<file path="src/rtl/m3_stepseq.sv">
`default_nettype none
// ============================================================================
//  Module      : m3_stepseq
//  Description : Commutation step sequencer for the 3-phase motor path.
//                Align phase, ramped run with hold rounds, graceful braking,
//                bidirectional stepping, step and round strobes.
//  Revision    : 1.0 - initial release
// ============================================================================
module m3_stepseq #(
    parameter int STEPS      = 12,
    parameter int STEP_W     = 4,
    parameter int PERIOD_W   = 22,
    parameter int PERIOD_MAX = 4000000,
    parameter int PERIOD_MIN = 40,
    parameter int ACC_SHIFT  = 4,
    parameter int ROUND_HOLD = 3
) (
    input  logic                clkI,
    input  logic                rstI,
    input  logic                startI,
    input  logic                forceStopI,
    input  logic                invRotateI,
    input  logic                speedINCi,
    input  logic                speedDECi,
    output logic [STEP_W-1:0]   stepO,
    output logic                stepStbO,
    output logic                roundStbO,
    output logic [PERIOD_W-1:0] periodO,
    output logic [1:0]          stateO,
    output logic                workingO,
    output logic                dirO
);

    localparam int c_HOLD_W = (ROUND_HOLD < 1) ? 1 : $clog2(ROUND_HOLD + 1);

    localparam logic [1:0] c_ST_IDLE  = 2'd0;
    localparam logic [1:0] c_ST_ALIGN = 2'd1;
    localparam logic [1:0] c_ST_RUN   = 2'd2;
    localparam logic [1:0] c_ST_BRAKE = 2'd3;

    localparam logic [PERIOD_W-1:0] c_PMAX = PERIOD_W'(PERIOD_MAX);
    localparam logic [PERIOD_W-1:0] c_PMIN = PERIOD_W'(PERIOD_MIN);
    localparam logic [PERIOD_W-1:0] c_ONE  = PERIOD_W'(1);
    localparam logic [STEP_W-1:0]   c_LAST = STEP_W'(STEPS - 1);
    localparam logic [STEP_W-1:0]   c_SONE = STEP_W'(1);
    localparam logic [c_HOLD_W-1:0] c_HOLD = c_HOLD_W'(ROUND_HOLD);
    localparam logic [c_HOLD_W-1:0] c_HONE = c_HOLD_W'(1);

    logic [1:0]          r_state,   w_stateN;
    logic [STEP_W-1:0]   r_step,    w_stepN;
    logic [PERIOD_W-1:0] r_period,  w_periodN;
    logic [PERIOD_W-1:0] r_remain,  w_remainN;
    logic [c_HOLD_W-1:0] r_holdCnt, w_holdN;
    logic                r_lastDec, w_lastDecN;   // 1 = last request was DEC
    logic                r_dir,     w_dirN;

    logic                w_tick;
    logic                w_atEnd;
    logic                w_bnd;
    logic [STEP_W-1:0]   w_stepAdv;
    logic [PERIOD_W:0]   w_delta;
    logic [PERIOD_W:0]   w_sumUp;
    logic [PERIOD_W:0]   w_diffDn;
    logic [PERIOD_W-1:0] w_slower;
    logic [PERIOD_W-1:0] w_faster;

    // Step timer expiry, step successor and round-boundary detection
    always_comb begin
        w_tick    = (r_state != c_ST_IDLE) && (r_remain == c_ONE);
        w_atEnd   = r_dir ? (r_step == '0) : (r_step == c_LAST);
        w_stepAdv = r_dir ? ((r_step == '0) ? c_LAST : r_step - c_SONE)
                          : ((r_step == c_LAST) ? '0 : r_step + c_SONE);
        w_bnd     = w_tick && w_atEnd &&
                    ((r_state == c_ST_RUN) || (r_state == c_ST_BRAKE));
    end

    // Clamped slower/faster candidate periods, one bit wider than the period
    always_comb begin
        w_delta = {1'b0, r_period >> ACC_SHIFT};
        if (w_delta == '0) begin
            w_delta = {{PERIOD_W{1'b0}}, 1'b1};
        end
        w_sumUp  = {1'b0, r_period} + w_delta;
        w_diffDn = {1'b0, r_period} - w_delta;
        w_slower = (w_sumUp > {1'b0, c_PMAX}) ? c_PMAX : w_sumUp[PERIOD_W-1:0];
        w_faster = (w_diffDn[PERIOD_W] || (w_diffDn < {1'b0, c_PMIN}))
                   ? c_PMIN : w_diffDn[PERIOD_W-1:0];
    end

    // Next-state and datapath update for the sequencer
    always_comb begin
        w_stateN   = r_state;
        w_stepN    = r_step;
        w_periodN  = r_period;
        w_remainN  = r_remain;
        w_holdN    = r_holdCnt;
        w_lastDecN = r_lastDec;
        w_dirN     = r_dir;
        if (forceStopI) begin
            w_stateN   = c_ST_IDLE;
            w_stepN    = '0;
            w_periodN  = c_PMAX;
            w_remainN  = c_PMAX;
            w_holdN    = c_HOLD;
            w_lastDecN = 1'b0;
        end else begin
            if (r_state != c_ST_IDLE) begin
                w_remainN = r_remain - c_ONE;
                if (w_tick) begin
                    w_stepN = w_stepAdv;
                end
            end
            case (r_state)
                c_ST_IDLE: begin
                    if (startI) begin
                        w_stateN  = c_ST_ALIGN;
                        w_remainN = c_PMAX;
                        w_dirN    = invRotateI;
                    end
                end
                c_ST_ALIGN: begin
                    if (w_tick) begin
                        w_stateN = c_ST_RUN;
                    end
                end
                c_ST_RUN: begin
                    if (w_bnd) begin
                        // Direction may only flip while at standstill speed
                        if (r_period == c_PMAX) begin
                            w_dirN = invRotateI;
                        end
                        if (speedINCi) begin
                            if (r_lastDec) begin
                                w_lastDecN = 1'b0;
                                w_holdN    = c_HOLD;
                            end else if (r_holdCnt != '0) begin
                                w_holdN = r_holdCnt - c_HONE;
                            end else begin
                                w_holdN   = c_HOLD;
                                w_periodN = w_faster;
                            end
                        end else if (speedDECi) begin
                            if (!r_lastDec) begin
                                w_lastDecN = 1'b1;
                                w_holdN    = c_HOLD;
                            end else if (r_holdCnt != '0) begin
                                w_holdN = r_holdCnt - c_HONE;
                            end else begin
                                w_holdN   = c_HOLD;
                                w_periodN = w_slower;
                            end
                        end else begin
                            w_holdN = c_HOLD;
                        end
                    end
                    if (!startI) begin
                        w_stateN = c_ST_BRAKE;
                    end
                end
                c_ST_BRAKE: begin
                    if (startI) begin
                        w_stateN = c_ST_RUN;
                        w_holdN  = c_HOLD;
                    end else if (w_bnd) begin
                        w_periodN = w_slower;
                        if (w_slower == c_PMAX) begin
                            w_stateN = c_ST_IDLE;
                            w_stepN  = '0;
                        end
                    end
                end
                default: begin
                    w_stateN = c_ST_IDLE;
                end
            endcase
            // A fresh step always runs for the period written this same cycle
            if (w_tick) begin
                w_remainN = w_periodN;
            end
        end
    end

    // State and datapath registers
    always_ff @(posedge clkI or posedge rstI) begin
        if (rstI) begin
            r_state   <= c_ST_IDLE;
            r_step    <= '0;
            r_period  <= c_PMAX;
            r_remain  <= c_PMAX;
            r_holdCnt <= c_HOLD;
            r_lastDec <= 1'b0;
            r_dir     <= 1'b0;
        end else begin
            r_state   <= w_stateN;
            r_step    <= w_stepN;
            r_period  <= w_periodN;
            r_remain  <= w_remainN;
            r_holdCnt <= w_holdN;
            r_lastDec <= w_lastDecN;
            r_dir     <= w_dirN;
        end
    end

    assign stepStbO  = w_tick & ~forceStopI;
    assign roundStbO = w_bnd & ~forceStopI;
    assign stepO     = r_step;
    assign periodO   = r_period;
    assign stateO    = r_state;
    assign workingO  = (r_state != c_ST_IDLE);
    assign dirO      = r_dir;

endmodule
`default_nettype wire

</file>
<file path="config.mk">
export PLATFORM = ihp-sg13g2
export DESIGN_NAME = m3_stepseq
export DESIGN_NICKNAME = d
export VERILOG_FILES = /design/src/rtl/m3_stepseq.sv
export SDC_FILE = /design/constraint.sdc
export NUM_CORES = 1
export LEC_CHECK = 0
export BUFFER_PORTS_ARGS = -buffer_cell sg13g2_buf_2
export CORE_MARGIN = 20
export CORE_UTILIZATION = 40
export DETAILED_ROUTE_END_ITERATION = 8
export PLACE_DENSITY = 0.6
export SLEW_MARGIN = 30
export SYNTH_ARGS = -nofsm -noshare
export SYNTH_HDL_FRONTEND = slang
export SYNTH_SLANG_ARGS = --single-unit
</file>
<file path="constraint.sdc">
create_clock -name clkI -period 3.4 [get_ports clkI]
set_input_delay 0.17 -clock clkI [delete_from_list [all_inputs] [get_ports clkI]]
set_output_delay 0.17 -clock clkI [all_outputs]
set_load 0.02 [all_outputs]
</file>
# == After elaboration in Yosys (flattened, before gate mapping) ==
# Cells that the tools add are included.
# totals
output_inout_bits,32
input_bits,7
reg_bits,54
word_cells,110
# classes
n_eq_ne,17
order_cmp,2
n_mux,56
addsub,6
n_reduce_logical,19
bitwise_logic,3
# op_table
op,count
2-to-1 mux 22 bit,17
== test 22 bit (second input constant),2
one-hot mux 22 bit (2 select lines),1
2-to-1 mux 4 bit,10
2-to-1 mux 2 bit,15
adder 22 x 23 -> 23 bit,1
> comparator 23 x 22 -> 1 bit (second input constant),1
< comparator 23 x 6 -> 1 bit (second input constant),1
subtractor 22 x 23 -> 23 bit,1
== test 22 x 1 -> 1 bit (second input constant),1
zero test 22 bit,1
subtractor 22 x 1 -> 22 bit (second input constant),1
2-to-1 mux 18 bit,1
!= test 3 bit (second input constant),5
AND reduction 5 bit,2
nonzero test 2 bit,5
2-to-1 mux 1 bit,9
one-hot mux 2 bit (4 select lines),1
AND reduction 3 bit,2
nonzero test 3 bit,2
adder 4 x 1 -> 4 bit (second input constant),1
== test 2 bit (second input constant),2
== test 4 bit (second input constant),1
zero test 4 bit,1
other kinds (14),19

# == Depth between registers and ports, before layout ==
# Gate-level depths: netlist of run 1.
# logic_depth
word_depth,13
mapped_depth,20
mapped_depth_nobuf,14

# == Worst setup path after synthesis of run 1 ==
# OpenSTA, ideal clock, no wires.
# synth_path
path_type,register to register
from,"register r_period[15], in the netlist periodO[15]"
to,register r_remain[18]
synth_period_minus_slack_ps,2575
setup_slack_ps,825
n_path_buf,7
required_ps,3262
stages_incl_launch_ff,21
setup_ps,138
t_arrival_ps,2437
cell_sequence,dfrbpq_1 -> buf_4 -> or4_1 -> nor4_1 -> buf_4 -> nand3_1 -> buf_4 -> nand4_1 -> buf_8 -> a221oi_1 -> buf_2 -> or3_1 -> and4_1 -> nor4_1 -> nand4_1 -> buf_4 -> and2_1 -> buf_4 -> a221oi_1 -> o21ai_1 -> a221oi_1
# synth_between
elab_chain_cells,13
elab_cells_between_ends,21
cone_classes,add/sub (2); order compare (2); mux (15); reduce/logical (2)
# synth_lines
item,line,text
start: declaration,51,"logic [PERIOD_W-1:0] r_period, w_periodN;"
start signal: assignment,188,r_period <= c_PMAX;
start signal: assignment,196,r_period <= w_periodN;
zero test 22 bit,80,if (w_delta == '0) begin
2-to-1 mux 18 bit,80,
adder 22 x 23 -> 23 bit / subtractor 22 x 23 -> 23 bit (equally long branches),"83, 84",
> comparator 23 x 22 -> 1 bit / < comparator 23 x 6 -> 1 bit (equally long branches),"85, 86",
2-to-1 mux 22 bit / logical OR 1 bit (equally long branches),"85, 86",
2-to-1 mux 22 bit (on tied branches),"146, 87",
2-to-1 mux 22 bit (on tied branches),"143, 136",
2-to-1 mux 22 bit (on tied branches),"142, 133",
2-to-1 mux 22 bit,132,if (speedINCi) begin
2-to-1 mux 22 bit,127,if (w_bnd) begin
one-hot mux 22 bit (2 select lines) *,113,case (r_state)
2-to-1 mux 22 bit *,177,if (w_tick) begin
2-to-1 mux 22 bit *,99,if (forceStopI) begin
end signal: assignment,189,r_remain <= c_PMAX;
end signal: assignment,197,r_remain <= w_remainN;
end: declaration,52,"logic [PERIOD_W-1:0] r_remain, w_remainN;"
# Mark *: on every way between the ends. The rest lies on a longest branch, timed or not.
# A chain may end at the register's enable or synchronous reset.

# == Worst setup path in the final report of run 1 ==
# layout_path
from,"register r_period[11], in the netlist periodO[11]"
to,register r_remain[2]
# layout_between
elab_chain_cells,13
elab_cells_between_ends,21
cone_classes,add/sub (2); order compare (2); mux (15); reduce/logical (2)
# layout_lines
item,line
zero test 22 bit,80
2-to-1 mux 18 bit,80
adder 22 x 23 -> 23 bit / subtractor 22 x 23 -> 23 bit (equally long branches),"83, 84"
> comparator 23 x 22 -> 1 bit / < comparator 23 x 6 -> 1 bit (equally long branches),"85, 86"
2-to-1 mux 22 bit / logical OR 1 bit (equally long branches),"85, 86"
2-to-1 mux 22 bit (on tied branches),"146, 87"
2-to-1 mux 22 bit (on tied branches),"143, 136"
2-to-1 mux 22 bit (on tied branches),"142, 133"
2-to-1 mux 22 bit,132
2-to-1 mux 22 bit,127
one-hot mux 22 bit (2 select lines) *,113
2-to-1 mux 22 bit *,177
2-to-1 mux 22 bit *,99
via w_remainN[2],52
# The timed path passes the listed nets; every way through them passes the cells marked *.

==> results of run 1 <==
-- cells in the mapped netlist --
master / n
nand2_2: 1
buf_8: 3
mux2_1: 10
nor2_2: 1
inv_2: 1
buf_4: 11
or3_1: 9
or2_1: 25
buf_16: 1
o21ai_1: 101
nand3b_1: 14
and3_1: 18
a22oi_1: 24
nor4_2: 2
nor4_1: 32
buf_1: 70
a21o_1: 46
inv_4: 1
nor2_1: 123
inv_1: 34
and2_1: 39
nand2_1: 96
or4_1: 9
dfrbpq_1: 54
buf_2: 33
xor2_1: 17
nor2b_1: 36
nand3_1: 53
xnor2_1: 39
nor3_1: 30
a21oi_1: 92
nand4_1: 27
and4_1: 15
nand2b_1: 31
a221oi_1: 55
-- how the worst min path moves through the flow --
stage,from,to,slack [ns],cells after the start
final,invRotateI,dirO,0.18,2
after global routing,invRotateI,dirO,0.17,2
after CTS,invRotateI,dirO,0.16,2
after detailed placement,r_remain[21],r_remain[21],0.32,2
after global placement,r_remain[21],r_remain[21],0.31,2
after floorplan,speedDECi,r_lastDec,0.29,2
-- power groups by stage --
stage | registers [mW] | logic (mW) | clock network, mW
floorplan | 0.890 | 0.0620 | 0
global placement | 0.892 | 0.0880 | 0
detailed placement | 0.892 | 0.0884 | 0
CTS | 0.884 | 0.0887 | 0.360
global route | 0.885 | 0.0983 | 0.383
finish | 0.883 | 0.0891 | 0.354
-- cell type report --
class                      instances  area share (%)
multi-input combinational        945            68.5
sequential                        54            19.0
timing repair buffer             168            9.41
clock buffer                       9            1.53
inverter                          36            1.46
clock inverter                     2          0.0783
-- per-stage QoR --
step | worst slack, ns | util (%) | area (um2) | power [mW]
2_1_floorplan | 0.825 | - | 13400 | 0.952
3_3_place_gp | 0.166 | 42.0 | 13700 | 0.980
3_5_place_dp | 0.188 | 42.0 | 13700 | 0.980
4_1_cts | 0.176 | 42.7 | 13900 | 1.33
5_1_grt | 0.0312 | 42.8 | 13900 | 1.37
6_report | 0.211 | 42.8 | 13900 | 1.33
-- registers in the layout, summed over array words and instances (netlist names) --
| register | flops |
|---|---|
| periodO | 22 |
| stateO | 2 |
| r_remain | 22 |
| r_lastDec | 1 |
| dirO | 1 |
| r_holdCnt | 2 |
| stepO | 4 |
-- routing by layer --
layer,global-route usage (%),part of all wire [%],up-vias
Metal2,23.2,44,4187
Metal4,0.0786,6.5,10
Metal3,17.9,49,399
Metal1,-,-,4278
Metal5,0,0.27,-
-- cell families after synthesis --
group,Yosys count,share of synthesized area (%)
flops,54,19.7
simple gates,561,38.0
xor+xnor,56,6.05
compound gates,318,25.3
buf+inv,154,9.58
mux,10,1.35
-- cell usage in the layout (no fill, tap or decap), types with 2 or more instances in the layout --
cell type and n:
buf_1 125, nor2_1 123, o21ai_1 101, nand2_1 96
a21oi_1 92, a221oi_1 55, dfrbpq_1 54, nand3_1 53
a21o_1 46, buf_2 41, and2_1 39, xnor2_1 39
inv_1 36, nor2b_1 36, nand2b_1 31, nor4_1 30
nor3_1 30, nand4_1 27, or2_1 25, a22oi_1 24
and3_1 18, xor2_1 17, and4_1 15, nand3b_1 14
mux2_1 10, or4_1 9, or3_1 9, buf_8 9
nor4_2 4, buf_4 2
-- critical path: stages (launching register included) --
cell      delay [ns]
dfrbpq_1        0.34
buf_4           0.20
xnor2_1         0.26
o21ai_1         0.12
a21o_1          0.17
or4_1           0.28
a21oi_1         0.11
nand2b_1        0.14
mux2_1          0.21
a21o_1          0.13
a221oi_1        0.32
buf_1           0.27
a21oi_1         0.10
a221oi_1        0.18
o21ai_1         0.11
a21o_1          0.13
-- timing repair --
item / in CTS / in global routing
setup buffers: 0 / 0
endpoints found under the setup margin: 0 / 6
gates resized for setup: 0 / 3
hold buffers: 0 / 0
==> impl_metrics.py, run 1 <==
metrics = {
    "final_layout": {
        "area_growth_pct": 3.50,
        "fin_nets": 1221,
        "register_area_um2": 2650,
        "drive_gt1_share_pct": 4.94,
        "n_fill_cell": 2171,
        "multi_input_area_um2": 9520,
        "antenna_cells": 0,
        "stdcell_count": 1214,
    },
    "die": {
        "die_w_um": 223,
        "num_tap_cells": 0,
        "dieArea_um2": 49800,
        "core_um2": 32500,
        "die_h_um": 223,
        "row_count": 47,
        "io-pin-count": 39,
        "start_util_pct": 41.3,
    },
    "drt": {
        "postRouteAntennaNets": 0,
        "wl_per_cell_um": 32.1,
        "metal3_length_um": 19100,
        "drc": 0,
        "viasPerCell": 7.31,
        "drt_wl_total_um": 39000,
        "vias": 8874,
        "wl_metal2_um": 17200,
        "wl_metal4_um": 2550,
        "drt_iter0_drc": 610,
        "dr.pass1.iters": 4,
    },
    "synthesis": {
        "synthCells": 1153,
        "synth_area_leaders": "dfrbpq_1 20%, o21ai_1 6.8%, nor2_1 6.6%",
        "ys_ff_latch": 54,
        "synth_top_cell_by_area": "dfrbpq_1",
        "synth_nets": 1160,
        "ys_seq_area_share_pct": 19.7,
        "synth_top_area_share_pct": 19.7,
        "avgSynthCellArea_um2": 11.6,
        "mappedNetlistArea_um2": 13400,
        "yosys_warnings": 1,
        "synth.distinct_cells": 35,
    },
    "timing": {
        "hold_violations": 0,
        "setup_tns_ns": 0,
        "min_period_ns": 3.19,
        "drv_fanout": 0,
        "period_share_pct": 93.8,
        "max_freq_ghz": 0.314,
        "drv_slew": 0,
        "clock_skew_ns": 0.00387,
        "rsz0062_at_grt": "no",
        "maxSlewHeadroom_pct": 80.2,
        "finalSetupViolations": 0,
        "worst_slew_pin_slew_ns": 0.496,
        "hold-worst-slack_ns": 0.181,
    },
    "pwr": {
        "comb_power_share_pct": 6.7,
        "irDropWorstVdd_mv": 2.36,
        "power_density_nw_per_um2": 95.5,
        "switchingPower_mw": 0.222,
        "p_clk_share_pct": 26.7,
        "sequentialPowerShare_pct": 66.6,
        "switching_share_pct": 16.7,
        "internal_power_mw": 1.10,
        "leakagePower_nw": 1190,
    },
    "job": {
        "cap_violations": 0,
    },
    "run_status": {
        "status": "completed",
    },
    "clocking": {
        "path_clk_slew_ns": 0.03,
        "cts_buffers": 9,
        "cts_root_buffer": "buf_8",
        "cts_tree": "built",
        "clock_path_buffers": 2,
        "clk_latency_ns": 0.18,
        "htree_num_levels": 3,
        "clock_sinks": 54,
    },
    "worst_setup_path": {
        "worstSetupPathType": "reg2reg",
        "r2r-start": "periodO[11]",
        "r2r_end": "r_remain[2]",
        "cp.required_ns": 3.47,
        "crit_start": "periodO[11]",
        "worstPathArrival_ns": 3.25,
        "end_kind": "register",
        "reg2reg_depth": 15,
        "r2r_slack_ns": 0.21,
        "worst-path-max-fanout": 8,
        "endpoint": "r_remain[2]",
        "start_kind": "register",
    },
    "place": {
        "portBuffers": 38,
        "gp_congestion": 0.556,
        "dp_hpwl_um": 32400,
        "placed_cells": 1203,
    },
    "global_routing": {
        "grt_pass1_vias": 8568,
        "grtUsageTotal_pct": 10.2,
        "grt_pass1_wl_um": 59400,
        "grt_max_degree": 9,
        "grt-ovfl-total": 0,
        "antenna_found_initial": 0,
    },
    "min_path": {
        "hold_path_class": "in2reg",
    },
}
(Power assumes the default switching activity.)
==> run 2: changes to the inputs <==
--- a/config.mk
+++ b/config.mk
@@ -10,6 +10,7 @@
 export CORE_UTILIZATION = 40
 export DETAILED_ROUTE_END_ITERATION = 8
 export PLACE_DENSITY = 0.6
+export RECOVER_POWER = 25
 export SLEW_MARGIN = 30
 export SYNTH_ARGS = -nofsm -noshare
 export SYNTH_HDL_FRONTEND = slang
==> impl_metrics.py, run 2 (synthesized netlist as in run 1, its figures left out) <==
metrics = {
    "run_status": {
        "status": "completed",
    },
    "timing": {
        "min_period_ns": 3.18,
        "worst_slew_pin_slew_ns": 0.497,
        "rsz0062_at_grt": "no",
        "setup_tns_ns": 0,
        "period_share_pct": 93.6,
        "finalSetupViolations": 0,
        "drv_fanout": 0,
        "hold_violations": 0,
        "max_freq_ghz": 0.314,
        "clock_skew_ns": 0.00390,
        "maxSlewHeadroom_pct": 80.2,
        "drv_slew": 0,
    },
    "clocking": {
        "cts_root_buffer": "buf_8",
        "htree_num_levels": 3,
        "clk_latency_ns": 0.18,
        "postCtsSetupRepairBufs": 0,
        "clock_path_buffers": 2,
        "path_clk_slew_ns": 0.03,
        "clock_sinks": 54,
        "cts_tree": "built",
        "cts_buffers": 9,
        "ctsHoldBuffers": 0,
    },
    "worst_setup_path": {
        "r2r-start": "periodO[11]",
        "cp.required_ns": 3.47,
        "worst-path-max-fanout": 8,
        "worstPathArrival_ns": 3.25,
        "r2r_slack_ns": 0.22,
        "worstSetupPathType": "reg2reg",
        "start_kind": "register",
        "r2r_end": "r_remain[2]",
        "end_kind": "register",
        "reg2reg_depth": 15,
    },
    "min_path": {
        "hold_path_class": "in2reg",
        "hold-path-cell-count": 2,
        "min_to": "dirO",
        "min_from": "invRotateI",
    },
    "die": {
        "row_count": 47,
        "dieArea_um2": 49800,
        "core_um2": 32500,
        "num_tap_cells": 0,
        "die_h_um": 223,
        "io-pin-count": 39,
        "die_w_um": 223,
        "start_util_pct": 41.3,
    },
    "drt": {
        "top_layer": "Metal5",
        "viasPerCell": 7.32,
        "vias": 8885,
        "drt_iter0_drc": 619,
        "wl_metal4_um": 2600,
        "wl_per_cell_um": 32.1,
        "drc": 0,
        "postRouteAntennaNets": 0,
        "metal3_length_um": 19200,
        "dr.pass1.iters": 4,
        "drt_wl_total_um": 39000,
        "wl_metal2_um": 17200,
    },
    "global_routing": {
        "grt-ovfl-total": 0,
        "grt_pass1_vias": 8568,
        "grt_pass1_wl_um": 59400,
        "grt_max_degree": 9,
        "antenna_found_initial": 0,
        "grtUsageTotal_pct": 10.2,
    },
    "final_layout": {
        "stdcell_count": 1214,
        "area_growth_pct": 3.38,
        "antenna_cells": 0,
        "final_common_cell": "buf_1",
        "stdcell_area_um2": 13900,
        "most-common-layout-cells": "134 x buf_1, 123 x nor2_1, 101 x o21ai_1, 96 x nand2_1, 92 x a21oi_1",
        "drive_gt1_share_pct": 4.20,
        "fin_nets": 1221,
        "n_fill_cell": 2170,
        "utilization_pct": 42.7,
    },
    "job": {
        "cap_violations": 0,
    },
    "pwr": {
        "irDropWorstVdd_mv": 2.36,
        "internal_power_mw": 1.10,
        "leakagePower_nw": 1190,
        "power_density_nw_per_um2": 95.5,
        "switchingPower_mw": 0.222,
        "switching_share_pct": 16.7,
        "p_clk_share_pct": 26.7,
        "sequentialPowerShare_pct": 66.6,
        "finalPower_mw": 1.33,
        "comb_power_share_pct": 6.7,
    },
    "place": {
        "placed_cells": 1203,
        "dp_hpwl_um": 32400,
        "gp_congestion": 0.556,
        "portBuffers": 38,
        "placed_area_um2": 13700,
    },
}
[run 2: repair_timing]
action                     in CTS  in global routing
hold endpoints to repair        0                  0
gates resized for setup         0                  3
setup endpoints to repair       0                  6
[run 2: critical path, cell delays in order, from the launching register on]
cell      delay (ns)
dfrbpq_1        0.34
buf_4           0.20
xnor2_1         0.26
o21ai_1         0.12
a21o_1          0.17
or4_1           0.28
a21oi_1         0.11
nand2b_1        0.14
mux2_1          0.21
a21o_1          0.13
a221oi_1        0.32
buf_1           0.27
a21oi_1         0.10
a221oi_1        0.18
o21ai_1         0.11
a21o_1          0.13
[run 2: cell type report]
cell class | count | area (um2) | area share, %
Clock buffer | 9 | 212 | 1.53
Clock inverter | 2 | 10.9 | 0.0784
Inverter | 36 | 203 | 1.46
Multi-Input combinational cell | 945 | 9520 | 68.6
Sequential cell | 54 | 2650 | 19.1
Timing Repair Buffer | 168 | 1290 | 9.31
[run 2: routing by layer]
metal,track usage [%],vias to the layer above
Metal4,0.0786,2
Metal5,0,-
Metal1,-,4277
Metal3,17.9,409
Metal2,23.2,4197
[run 2: power groups by stage]
| stage | registers [mW] | clock network [mW] | logic [mW] |
|---|---|---|---|
| finish | 0.883 | 0.354 | 0.0884 |
| global placement | 0.892 | 0 | 0.0880 |
| global route | 0.885 | 0.383 | 0.0978 |
| floorplan | 0.890 | 0 | 0.0620 |
| CTS | 0.884 | 0.360 | 0.0887 |
| detailed placement | 0.892 | 0 | 0.0884 |
[run 2: per-stage QoR]
step | setup WS, ns | hold WS, ns
floorplan | 0.825 | 0.290
global placement | 0.166 | 0.312
detailed placement | 0.188 | 0.319
CTS | 0.176 | 0.164
global route | 0.0312 | 0.165
finish | 0.219 | 0.181
[run 2: worst max path at each step]
stage / startpoint / end / slack, ns / cells after the start
2_1_floorplan: periodO[15] / r_remain[18] / 0.82 / 20
3_3_place_gp: periodO[13] / r_remain[1] / 0.17 / 16
3_5_place_dp: periodO[13] / r_remain[1] / 0.19 / 16
4_1_cts: periodO[13] / r_remain[1] / 0.18 / 16
5_1_grt: periodO[12] / r_remain[1] / 0.03 / 16
6_report: periodO[11] / r_remain[2] / 0.22 / 15
